--- config.mk ---
export PLATFORM = ihp-sg13g2
export DESIGN_NAME = ddr3_req_scheduler
export DESIGN_NICKNAME = d
export VERILOG_FILES = /design/src/rtl/ddr3_req_scheduler.sv
export SDC_FILE = /design/constraint.sdc
export NUM_CORES = 1
export LEC_CHECK = 0
export ABC_AREA = 0
export BUFFER_PORTS_ARGS = -buffer_cell sg13g2_buf_2
export CORE_ASPECT_RATIO = 1.25
export CORE_UTILIZATION = 42
export CTS_CLUSTER_DIAMETER = 40
export DETAILED_ROUTE_END_ITERATION = 8
export GPL_TIMING_DRIVEN = 0
export PLACE_DENSITY = 0.73
export SLEW_MARGIN = 5
export SYNTH_ARGS = -nofsm -noshare
export SYNTH_HDL_FRONTEND = slang
export SYNTH_SLANG_ARGS = --single-unit
export TNS_END_PERCENT = 30
--- constraint.sdc ---
create_clock -name clk -period 1.9 [get_ports clk]
set_clock_uncertainty 0.05 [all_clocks]
set_input_delay 0.19 -clock clk [delete_from_list [all_inputs] [get_ports clk]]
set_output_delay 0.19 -clock clk [all_outputs]
set_load 0.02 [all_outputs]
--- src/rtl/ddr3_req_scheduler.sv ---
// ddr3_req_scheduler: arbitrates user read/write requests against periodic DDR3 refresh.
// Ports:
//   clk, reset                        clock, async active-high reset
//   req_rd/req_wr/req_addr/req_din    held user request; req_ready marks acceptance
//   resp_valid/resp_dout              read data pulse and held read data
//   ctl_rd/ctl_wr/ctl_refresh         one-cycle command pulses to the controller
//   ctl_addr/ctl_din                  command operands, stable until completion
//   ctl_busy/ctl_data_ready/ctl_dout  controller status and read data
//   refresh_debt/debt_overflow        owed refreshes and sticky overflow flag
module ddr3_req_scheduler #(
    parameter int REFRESH_COUNT = 615,
    parameter int URGENT_DEBT   = 4,
    parameter int MAX_DEBT      = 8
) (
    input  logic        clk,
    input  logic        reset,
    input  logic        req_rd,
    input  logic        req_wr,
    input  logic [25:0] req_addr,
    input  logic [15:0] req_din,
    output logic        req_ready,
    output logic        resp_valid,
    output logic [15:0] resp_dout,
    output logic        ctl_rd,
    output logic        ctl_wr,
    output logic        ctl_refresh,
    output logic [25:0] ctl_addr,
    output logic [15:0] ctl_din,
    input  logic        ctl_busy,
    input  logic        ctl_data_ready,
    input  logic [15:0] ctl_dout,
    output logic [3:0]  refresh_debt,
    output logic        debt_overflow
);
    localparam int TW = (REFRESH_COUNT > 1) ? $clog2(REFRESH_COUNT) : 1;
    typedef enum logic [1:0] {IDLE, CMD, SETTLE, WAIT} state_t;
    typedef enum logic [1:0] {OP_RD, OP_WR, OP_REF} op_t;
    state_t        state;
    op_t           op;
    logic [TW-1:0] timer;
    logic          tick, refresh_done, urgent, user_req, sel_ref, got_data;
    assign tick         = timer == TW'(REFRESH_COUNT - 1);
    assign refresh_done = state == WAIT && op == OP_REF && !ctl_busy;
    assign urgent       = refresh_debt >= 4'(URGENT_DEBT);
    assign user_req     = req_rd | req_wr;
    assign sel_ref      = urgent || (!user_req && refresh_debt != 4'd0);
    assign req_ready    = !reset && state == IDLE && user_req && !urgent;
    always_ff @(posedge clk or posedge reset) begin
        if (reset) begin
            timer         <= '0;
            refresh_debt  <= 4'd0;
            debt_overflow <= 1'b0;
        end else begin
            timer <= tick ? '0 : timer + 1'b1;
            if (tick && refresh_debt == 4'(MAX_DEBT))
                debt_overflow <= 1'b1;
            // a tick and a completion in the same cycle cancel out
            if (tick && !refresh_done && refresh_debt != 4'(MAX_DEBT))
                refresh_debt <= refresh_debt + 4'd1;
            else if (refresh_done && !tick && refresh_debt != 4'd0)
                refresh_debt <= refresh_debt - 4'd1;
        end
    end
    always_ff @(posedge clk or posedge reset) begin
        if (reset) begin
            state       <= IDLE;
            op          <= OP_RD;
            got_data    <= 1'b0;
            ctl_rd      <= 1'b0;
            ctl_wr      <= 1'b0;
            ctl_refresh <= 1'b0;
            ctl_addr    <= '0;
            ctl_din     <= '0;
            resp_valid  <= 1'b0;
            resp_dout   <= '0;
        end else begin
            ctl_rd      <= 1'b0;
            ctl_wr      <= 1'b0;
            ctl_refresh <= 1'b0;
            resp_valid  <= 1'b0;
            case (state)
                IDLE: begin
                    if (sel_ref) begin
                        op          <= OP_REF;
                        ctl_refresh <= 1'b1;
                        state       <= CMD;
                    end else if (user_req) begin
                        // write wins when both are requested; the read stays pending
                        op       <= req_wr ? OP_WR : OP_RD;
                        ctl_wr   <= req_wr;
                        ctl_rd   <= !req_wr;
                        ctl_addr <= req_addr;
                        ctl_din  <= req_din;
                        state    <= CMD;
                    end
                end
                CMD: begin
                    got_data <= 1'b0;
                    state    <= SETTLE;
                end
                // controller raises busy one cycle late, so busy is not trusted here
                SETTLE: state <= WAIT;
                WAIT: begin
                    if (op == OP_RD) begin
                        if (ctl_data_ready && !got_data) begin
                            resp_dout  <= ctl_dout;
                            resp_valid <= 1'b1;
                            got_data   <= 1'b1;
                        end
                        if (got_data && !ctl_busy)
                            state <= IDLE;
                    end else if (!ctl_busy) begin
                        state <= IDLE;
                    end
                end
                default: state <= IDLE;
            endcase
        end
    end
endmodule

# == Yosys cells after proc, flatten, opt, wreduce, memory -nomap -nowiden ==
# Index checks and enable logic that the tools add are counted.
# totals
reg_bits,82
inputBits,64
out_inout_bits,68
word_cells,90
# classes
addsub,3
order_cmp,1
n_eq_ne,12
mux,26
n_bitwise,2
reduce_logical,33
# ops
op,n
$mux 1,14
$mux 2,7
$logic_and 1x1->1,13
$reduce_and 3->1,4
$add 10x1->10 const B,1
$eq 10x10->1 const B,1
$mux 10,1
$logic_not 1->1,8
$mux 4,2
$pmux 2 s4,1
$eq 2x2->1 const B,3
$ne 3x2->1 const B,2
$reduce_bool 2->1,3
$add 4x1->4 const B,1
$eq 4x4->1 const B,1
$ge 4x3->1 const B,1
$logic_not 2->1,2
$ne 2x1->1 const B,2
$ne 4x4->1 const B,1
$reduce_bool 4->1,1
$sub 4x1->4 const B,1
$ne 3x3->1 const B,1
$eq 2x1->1 const B,1
$pmux 1 s2,1
4 further kinds,4

# == Logic depth before layout (Yosys ltp) ==
# Gate-level depths: netlist of the first run.
# logic_depth
word_depth,7
mapped_depth,7
mapped_depth_nobuf,5

# == Worst setup path before layout of the first run ==
# Ideal clock, no wire load.
# synth_timing
path_type,register -> output
start,register refresh_debt[3]
end,output req_ready
arrival_time_ns,0.945
required_time_ns,1.660
path_slack_ns,0.715
path_stages_with_launch,7
n_path_buf,2
cell_sequence,dfrbpq_1 -> nor2_2 -> and2_1 -> nand2b_1 -> buf_2 -> buf_4 -> nor2_1
# synth_via
elab_chain_cells,3
# synth_rtl
item,line_no,text
from (decl),32,"output logic [3:0] refresh_debt,"
from (signal assigned),59,refresh_debt <= refresh_debt + 4'd1;
from (signal assigned),61,refresh_debt <= refresh_debt - 4'd1;
$ge 4x3->1,44,assign urgent = refresh_debt >= 4'(URGENT_DEBT);
$logic_not 1->1,47,assign req_ready = !reset && state == IDLE && user_req && !urgent;
$logic_and 1x1->1,47,
to (decl),21,"output logic req_ready,"
# Every way passes these cells.

# == Worst setup path after layout of the first run ==
# layout_timing
start,input req_wr
end,output req_ready
# layout_via
elab_chain_cells,3
# layout_rtl
item,line_no,text
from (decl),18,"input logic req_wr,"
$or 1x1->1,45,assign user_req = req_rd | req_wr;
$logic_and 1x1->1 (2 in series),47,
# Every way passes these cells.

==> results.cfg, run 1 <==
[clock_tree]
clock_latency_ps = 330
numCtsBuffers = 17
cts_root_buf = buf_4
cts_max_level = 4
cts_tree = built
cts_buffer_depth = 2
cts.sink_count = 82
path_clk_slew_ps = 30

[worst_setup_path]
ff2ff_setup_slack_ps = 280
path_class = input port to primary output
path_cells = dlygate4sd3_1 -> buf_2 -> nor2_1 -> nand2b_1 -> buf_2 -> buf_2 -> buf_4 -> buf_2 -> nor2_1 -> buf_2
end_kind = primary output
r2r_start = op[1]$_DFFE_PP0P_
cp.arrival_ps = 1520
path_buf_inv = 7
worst_ep_required_time_ps = 1660
crit_path_frequent_cell = buf_2
slowest_delay_ps = 360
crit_family = buffers and inverters
worstPathMaxFanout = 8
crit_slowest_cell = dlygate4sd3_1
cp-start-kind = input port
timing.rr.end = resp_dout[15]$_DFFE_PP0P_
reg2regPathDepth = 7

[place]
place_area_sq_mm = 0.00743
port_buffers = 131
place_hpwl_microns = 9530
routabilityCongestion = 0.545
dp.cells = 388

[yosys]
synthTopCellsByArea = dfrbpq_1, mux2_1, nor2_1
yosysWarningCount = 1
synth_ff_type = dfrbpq_1
ys_types = 29
ys_top_cells_by_count = dfrbpq_1, mux2_1, nor2_1
syn-num-nets = 299
yosys.area.top_type_share_pct = 66.0
synth_area_sq_mm = 0.00608
syn_inst = 235
synth.avg_cell_area_sq_um = 25.9
ys_ff_latch = 82
synth_top_cell_by_area = dfrbpq_1
yosysMostFrequentCell = dfrbpq_1
ys_seq_area_share_pct = 66.0

[route]
wl_metal4_microns = 144
avgRoutedWirePerCell_microns = 27.9
wl_metal3_microns = 5440
drtIter0Drc = 100
vias = 2620
routed_wirelength_microns = 13300
via_per_inst = 5.49
first_pass_iters = 4
drt.antenna.violating_nets = 0
drt-metal2-wl_microns = 7730
drc = 0

[pwr]
power_mw = 6.37
leakage_nw = 408
seqPwrFrac_pct = 55.3
power_per_cell_area_mw_per_mm2 = 720
switching_share_pct = 24.6
p_comb_share_pct = 27.2
vdd_drop_max_v = 0.00779
power.switching_mw = 1.57
p_int_mw = 4.80
clkPwrFrac_pct = 17.5

[min_path]
hp-class = input port to flop
hold_path.startpoint = req_din[2]
hold_path_depth = 2
min_to = ctl_din[2]$_DFFE_PP0P_

[floorplan]
fp-row-count = 35
nWellTaps = 0
initial_utilization_pct = 43.0
die_w_microns = 143
core_sq_mm = 0.0142
dieArea_sq_mm = 0.0242
io_pins = 132
die_h_microns = 170

[status]
status = finished with violations
violations = fanout limit

[final_layout]
area_growth_pct = 45.3
diodes = 0
drive_gt1_share_pct = 34.4
instances_no_fill = 477
nNetsFinal = 529
fin_area_sq_mm = 0.00884
nFillCells = 687

[flow_run]
cap_violations = 0

[global_route]
grt_pass1_wl_microns = 20300
grt_start_max_net_pins = 17
antenna_found_initial = 0
grt.total_usage_pct = 7.75
overflow = 0
grt_pass1_vias = 2857

[timing]
min_period_over_period_pct = 92.6
drv_fanout = 1
relSlewSlack_pct = 87.9
fin_crit_ps = 1760
drv_slew = 0
final_hold_viol_count = 0
tightest_slew_ps = 304
setup_viol = 0
rsz0062_at_grt = false
fmaxAchievable_mhz = 569
sequential cells by signal (all words and copies together) (netlist names):
signal / count
ctl_addr: 26
ctl_din: 16
ctl_rd: 1
ctl_refresh: 1
ctl_wr: 1
debt_overflow: 1
got_data: 1
op: 2
refresh_debt: 4
resp_dout: 16
resp_valid: 1
state: 2
timer: 10
worst reg2reg max path: cells and delay by family, from the launching register on:
family | cells | stage delay, ps
flops | 1 | 210
buf+inv | 4 | 680
simple gates | 2 | 350
mux | 1 | 210
logic make-up (layout without fill, tap and decap cells):
| group | Yosys count | in the layout | synth area share [%] |
|---|---|---|---|
| DFF | 82 | 82 | 66.0 |
| muxes | 59 | 59 | 17.6 |
| and+or+nand+nor | 58 | 58 | 9.51 |
| AOI/OAI and AO/OA | 15 | 15 | 2.54 |
| buffers and inverters | 11 | 253 | 1.94 |
| xor gates and xnor gates | 10 | 10 | 2.39 |
metrics by stage:
stage / setup TNS, ps / hold slack (ps) / setup slack [ps] / utilization [%]
global route: 0 / 0.969 / 3.53 / 62.4
finish: 0 / 20.3 / 142 / 62.4
detailed placement: 0 / 227 / 258 / 52.5
global placement: -40400 / 223 / -510 / 51.4
CTS: 0 / 0.745 / 18.1 / 62.2
floorplan: 0 / 196 / 30.8 / -
final cells by class:
cell class | instances | area (sq um) | area share (%)
Clock buffer | 17 | 392 | 4.43
Buffer | 7 | 96.2 | 1.09
Timing Repair Buffer | 211 | 2290 | 25.9
Sequential cell | 82 | 4020 | 45.4
Clock inverter | 14 | 76.2 | 0.862
Inverter | 4 | 21.8 | 0.246
Multi-Input combinational cell | 142 | 1950 | 22.0
cell usage in the layout (no fill, tap or decap), types with 2 or more instances in the layout:
cell,synthesis,layout
dlygate4sd3_1,0,57
buf_8,0,16
and4_1,4,4
nor4_2,2,2
buf_4,6,7
nand2b_1,6,6
buf_2,1,134
nand4_1,3,3
a221oi_1,2,2
dfrbpq_1,82,82
inv_1,4,18
nor2_1,15,15
a21oi_1,5,5
xnor2_1,7,7
and3_1,4,4
nor2_2,3,3
mux2_1,59,59
nor3_1,2,2
xor2_1,3,3
nand3_1,4,4
buf_1,0,21
o21ai_1,6,6
and2_1,4,4
a21o_1,2,2
nand2_1,4,4
power by group through the flow:
| stage | Sequential, mW | Clock, mW | Combinational [mW] |
|---|---|---|---|
| final | 3.52 | 1.11 | 1.73 |
| after global routing | 3.58 | 1.21 | 1.85 |
| after CTS | 3.51 | 1.14 | 1.73 |
| after detailed placement | 3.52 | 0 | 1.65 |
| after global placement | 3.53 | 0 | 1.59 |
| after floorplan | 3.86 | 0 | 0.598 |
timing repair:
action / in CTS / in global routing
setup buffers: 1 / 0
endpoints found under the hold margin: 56 / 2
pin swaps: 1 / 0
endpoints found under the setup margin: 1 / 1
hold buffers: 55 / 2
gates resized for setup: 1 / 1
worst max-delay path by stage:
stage / depth (start not counted) / slack, ps / from / to
after CTS: 10 / 20 / req_wr / req_ready
after global routing: 9 / 4 / state[1]$_DFFE_PP0P_ / req_ready
after global placement: 2 / -510 / reset / ctl_addr[8]$_DFFE_PP0P_
after floorplan: 1 / 30 / reset / ctl_addr[0]$_DFFE_PP0P_
after detailed placement: 9 / 260 / refresh_debt[3]$_DFFE_PP0P_ / req_ready
final: 10 / 140 / req_wr / req_ready
per-layer routing:
metal   GRT usage, %  part of all wire [%]
Metal5             0                     0
Metal4             0                   1.1
Metal3          11.4                    41
Metal2          20.5                    58
Note: power is estimated with default switching activity, not from simulation.
==> inputs of run 2 (changes only) <==
REMOVE_ABC_BUFFERS = 1   (was not set)
==> results.cfg, run 2 (synthesized netlist as in run 1, its figures left out) <==
[status]
status = finished with violations
violations = fanout limit

[worst_setup_path]
path_buf_inv = 6
reg2regPathDepth = 5
cp-start-kind = input port
crit_family = buffers and inverters
worst_ep_required_time_ps = 1660
ff2ff_setup_slack_ps = 420
worstPathMaxFanout = 8
crit_slowest_cell = dlygate4sd3_1
crit_path_frequent_cell = buf_2
r2r_start = op[1]$_DFFE_PP0P_
path_class = input port to primary output
cp.arrival_ps = 1480
path_cells = dlygate4sd3_1 -> buf_2 -> nor2_1 -> nand2b_1 -> buf_4 -> buf_4 -> buf_2 -> nor2_1 -> buf_2
end_kind = primary output
slowest_delay_ps = 360
timing.rr.end = resp_dout[12]$_DFFE_PP0P_

[final_layout]
area_growth_pct = 44.5
drive_gt1_share_pct = 33.4
mostFrequentLayoutCell = buf_2
nNetsFinal = 525
final_cell_mix = buf_2, dfrbpq_1, mux2_1
regMostFlops = ctl_addr
diodes = 0
largestRegisters = ctl_addr: 26 flops, ctl_din: 16 flops, resp_dout: 16 flops
largest_reg_flops = 26
nFillCells = 675

[route]
drt.antenna.violating_nets = 0
routed_wirelength_microns = 13500
drc = 0
avgRoutedWirePerCell_microns = 28.6
via_per_inst = 5.43
first_pass_iters = 4
vias = 2567
drtIter0Drc = 84
wl_metal4_microns = 183
wl_metal3_microns = 5470
drt-metal2-wl_microns = 7880

[min_path]
hold_path_depth = 2
min_to = ctl_din[11]$_DFFE_PP0P_
hold_path.startpoint = req_din[11]
hp-class = input port to flop

[pwr]
power_per_cell_area_mw_per_mm2 = 722
leakage_nw = 413
vdd_drop_max_v = 0.00701
power_mw = 6.35

[floorplan]
nWellTaps = 0
core_sq_mm = 0.0142
initial_utilization_pct = 43.0
die_w_microns = 143
fp-row-count = 35
io_pins = 132
die_h_microns = 170
dieArea_sq_mm = 0.0242

[timing]
min_period_over_period_pct = 90.7
relSlewSlack_pct = 88.3
fin_crit_ps = 1720
drv_slew = 0
worst_slack_ps = 177
tightest_slew_ps = 293
fmaxAchievable_mhz = 580
rsz0062_at_grt = false
drv_fanout = 1
final_hold_viol_count = 0
setup_viol = 0

[clock_tree]
cts_buffer_depth = 2
cts.sink_count = 82
cts_root_buf = buf_4
cts_tree = built
path_clk_slew_ps = 40
clock_latency_ps = 330
numCtsBuffers = 17
cts_max_level = 4

[global_route]
antenna_found_initial = 0
grt.total_usage_pct = 7.57
overflow = 0
grt_pass1_wl_microns = 19900
grt_pass1_vias = 2728
grt_start_max_net_pins = 17

[place]
routabilityCongestion = 0.551
port_buffers = 131
place_ws_ps = 149
place_hpwl_microns = 9560

[flow_run]
cap_violations = 0
run 2: cell types whose count changed in the layout (fill, tap and decap cells not counted):
| cell | before | now |
|---|---|---|
| buf_4 | 7 | 3 |
| buf_1 | 21 | 22 |
| dlygate4sd3_1 | 57 | 58 |
| buf_2 | 134 | 132 |
run 2: how the worst max path moves through the flow:
stage                                           start            endpoint  slack, ps  cells past startpoint
after floorplan           refresh_debt[3]$_DFFE_PP0P_           req_ready       -220                      4
after global placement                          reset  timer[9]$_DFF_PP0_       -520                      2
after detailed placement  refresh_debt[3]$_DFFE_PP0P_           req_ready        150                      8
after CTS                 refresh_debt[3]$_DFFE_PP0P_           req_ready         50                      8
after global routing             state[1]$_DFFE_PP0P_           req_ready         40                      8
final                                          req_wr           req_ready        180                      9
run 2: repair_timing:
| item | CTS | global route |
|---|---|---|
| setup buffers | 1 | 0 |
| endpoints found under the setup margin | 1 | 1 |
| resized for setup | 3 | 2 |
| cloned | 0 | 0 |
| hold endpoints to repair | 49 | 10 |
| hold buffers | 48 | 10 |
| pin swaps | 1 | 0 |
run 2: layout make-up:
| type | instances | area, sq um | area share (%) |
|---|---|---|---|
| multi-input combinational | 142 | 1950 | 22.2 |
| clock buffer | 17 | 392 | 4.46 |
| clock inverter | 14 | 76.2 | 0.867 |
| sequential | 82 | 4020 | 45.7 |
| timing repair buffer | 214 | 2330 | 26.5 |
| inverter | 4 | 21.8 | 0.248 |
run 2: stage by stage:
| step | cell area, sq um | util, % | instances | hold WS, ps | TNS [ps] |
|---|---|---|---|---|---|
| 5_1_grt | 8790 | 62.1 | 473 | 2.53 | 0 |
| 2_1_floorplan | 5990 | - | 228 | 196 | -1040 |
| 4_1_cts | 8610 | 60.8 | 463 | 0.119 | 0 |
| 6_report | 8790 | 62.1 | 473 | 34.0 | 0 |
| 3_5_place_dp | 7350 | 51.9 | 383 | 227 | 0 |
| 3_3_place_gp | 7180 | 50.7 | 359 | 225 | -59730 |
run 2: where the power goes:
part / switching, mW / internal [mW]
combinational: 0.849 / 0.864
sequential: 0.253 / 3.26
clock: 0.460 / 0.656
run 2: metal layers:
layer | up-vias | GRT usage, % | share of wire (%)
Metal1 | 1365 | - | -
Metal3 | 34 | 11.0 | 40
Metal4 | 0 | 0.132 | 1.4
Metal2 | 1168 | 20.1 | 58
Metal5 | - | 0 | 0
==> inputs of run 3 (changes only) <==
clock period = 1.4 ns   (was 1.9 ns; I/O delays follow)
==> results.cfg, run 3 (synthesized netlist as in run 1, its figures left out) <==
[status]
status = finished with violations
violations = fanout limit

[worst_setup_path]
path_class = flop to primary output
worst_ep_required_time_ps = 1210
end_kind = primary output
cp.arrival_ps = 1180
worstPathMaxFanout = 8
cp-start-kind = flop

[clock_tree]
cts.sink_count = 82
cts_root_buf = buf_4
numCtsBuffers = 17
cts_buffer_depth = 2
cts_max_level = 4
cts_tree = built
path_clk_slew_ps = 30
clock_latency_ps = 330

[route]
drt-metal2-wl_microns = 8050
wl_metal4_microns = 249
via_per_inst = 5.40
drtIter0Drc = 104
avgRoutedWirePerCell_microns = 28.4
vias = 2637
top_layer_used = Metal4
wl_metal3_microns = 5560
routed_wirelength_microns = 13900
drc = 0
drt.antenna.violating_nets = 0
first_pass_iters = 4

[final_layout]
multiInputGateArea_sq_mm = 0.00196
largestRegisters = ctl_addr: 26 flops, ctl_din: 16 flops, resp_dout: 16 flops
regArea_sq_mm = 0.00402
mostFrequentLayoutCell = buf_2
regMostFlops = ctl_addr
diodes = 0
nNetsFinal = 540
nFillCells = 666
area_growth_pct = 48.6
largest_reg_flops = 26
final_cell_mix = buf_2, dfrbpq_1, dlygate4sd3_1
drive_gt1_share_pct = 34.8

[timing]
rsz0062_at_grt = true
min_period_over_period_pct = 97.8
setup_viol = 0
drv_slew = 0
drv_fanout = 1
timing.setup.tns_ps = 0
fin_crit_ps = 1370
final_hold_viol_count = 0
relSlewSlack_pct = 88.4
fmaxAchievable_mhz = 730
tightest_slew_ps = 290

[pwr]
p_int_mw = 6.58
switching_share_pct = 24.6
clkPwrFrac_pct = 17.2
vdd_drop_max_v = 0.00864
power_per_cell_area_mw_per_mm2 = 965
leakage_nw = 402
power.switching_mw = 2.15
p_comb_share_pct = 28.2
power_mw = 8.73
seqPwrFrac_pct = 54.6

[floorplan]
die_h_microns = 170
io_pins = 132
fp-row-count = 35
core_sq_mm = 0.0142
initial_utilization_pct = 43.0
die_w_microns = 143
nWellTaps = 0
dieArea_sq_mm = 0.0242

[place]
place_hpwl_microns = 9560
routabilityCongestion = 0.551
port_buffers = 131

[min_path]
hp-class = input port to flop

[global_route]
grt_pass1_vias = 2832
grt.total_usage_pct = 7.94
grt_pass1_wl_microns = 20900
antenna_found_initial = 0
overflow = 0
grt_start_max_net_pins = 17

[flow_run]
cap_violations = 0
[run 3: path summary, 6_finish.rpt]
kind	from	end	slack, ps	depth (start not counted)
max	refresh_debt[3]$_DFFE_PP0P_	req_ready	30	8
min	ctl_data_ready	got_data$_DFFE_PP0P_	80	3
max reg2reg	op[1]$_DFFE_PP0P_	resp_dout[12]$_DFFE_PP0P_	90	5
min reg2reg	debt_overflow$_DFFE_PP0P_	debt_overflow$_DFFE_PP0P_	230	1
max in group asynchronous	reset	ctl_addr[17]$_DFFE_PP0P_	590	5
min in group asynchronous	reset	ctl_din[15]$_DFFE_PP0P_	150	3
[run 3: final cells by class]
class | count | share of cell area [%]
inverters | 4 | 0.241
flip-flops and latches | 82 | 44.5
multi-input cells | 142 | 21.7
repair buffers | 229 | 28.4
clock inverters | 14 | 0.843
clock buffers | 17 | 4.33
[run 3: routing by layer]
| layer | global-route usage (%) | vias to the layer above |
|---|---|---|
| Metal1 | - | 1397 |
| Metal3 | 11.4 | 50 |
| Metal4 | 0.0378 | 0 |
| Metal2 | 21.3 | 1190 |
| Metal5 | 0 | - |
[run 3: through the flow]
stage | cell area (sq um) | util, % | setup slack (ps) | cells | hold WS, ps
after CTS | 8960 | 63.2 | -70.9 | 484 | 77.5
final | 9040 | 63.8 | 30.8 | 488 | 84.3
after global routing | 9040 | 63.8 | -53.4 | 488 | 67.9
after global placement | 7180 | 50.7 | -971 | 359 | 225
after detailed placement | 7350 | 51.9 | -320 | 383 | 227
after floorplan | 5990 | - | -669 | 228 | 146
[run 3: power by group through the flow]
stage / Clock [mW] / Combinational [mW] / Sequential (mW)
floorplan: 0 / 0.819 / 5.24
global placement: 0 / 2.18 / 4.79
detailed placement: 0 / 2.20 / 4.79
CTS: 1.55 / 2.39 / 4.76
global route: 1.64 / 2.61 / 4.84
finish: 1.50 / 2.46 / 4.77
[run 3: what timing repair did]
item | in CTS | in global routing
endpoints found under the hold margin | 62 | 0
hold buffers | 61 | 0
pin swaps | 1 | 3
resized for setup | 19 | 6
endpoints found under the setup margin | 28 | 26
setup buffers | 9 | 4
[run 3: worst max-delay path, cell delays in order, from the launching register on]
cell,delay [ps]
dfrbpq_2,190
nor2_2,80
and2_1,120
nand2b_2,80
buf_8,90
buf_16,80
buf_16,80
nor2_2,40
buf_2,100
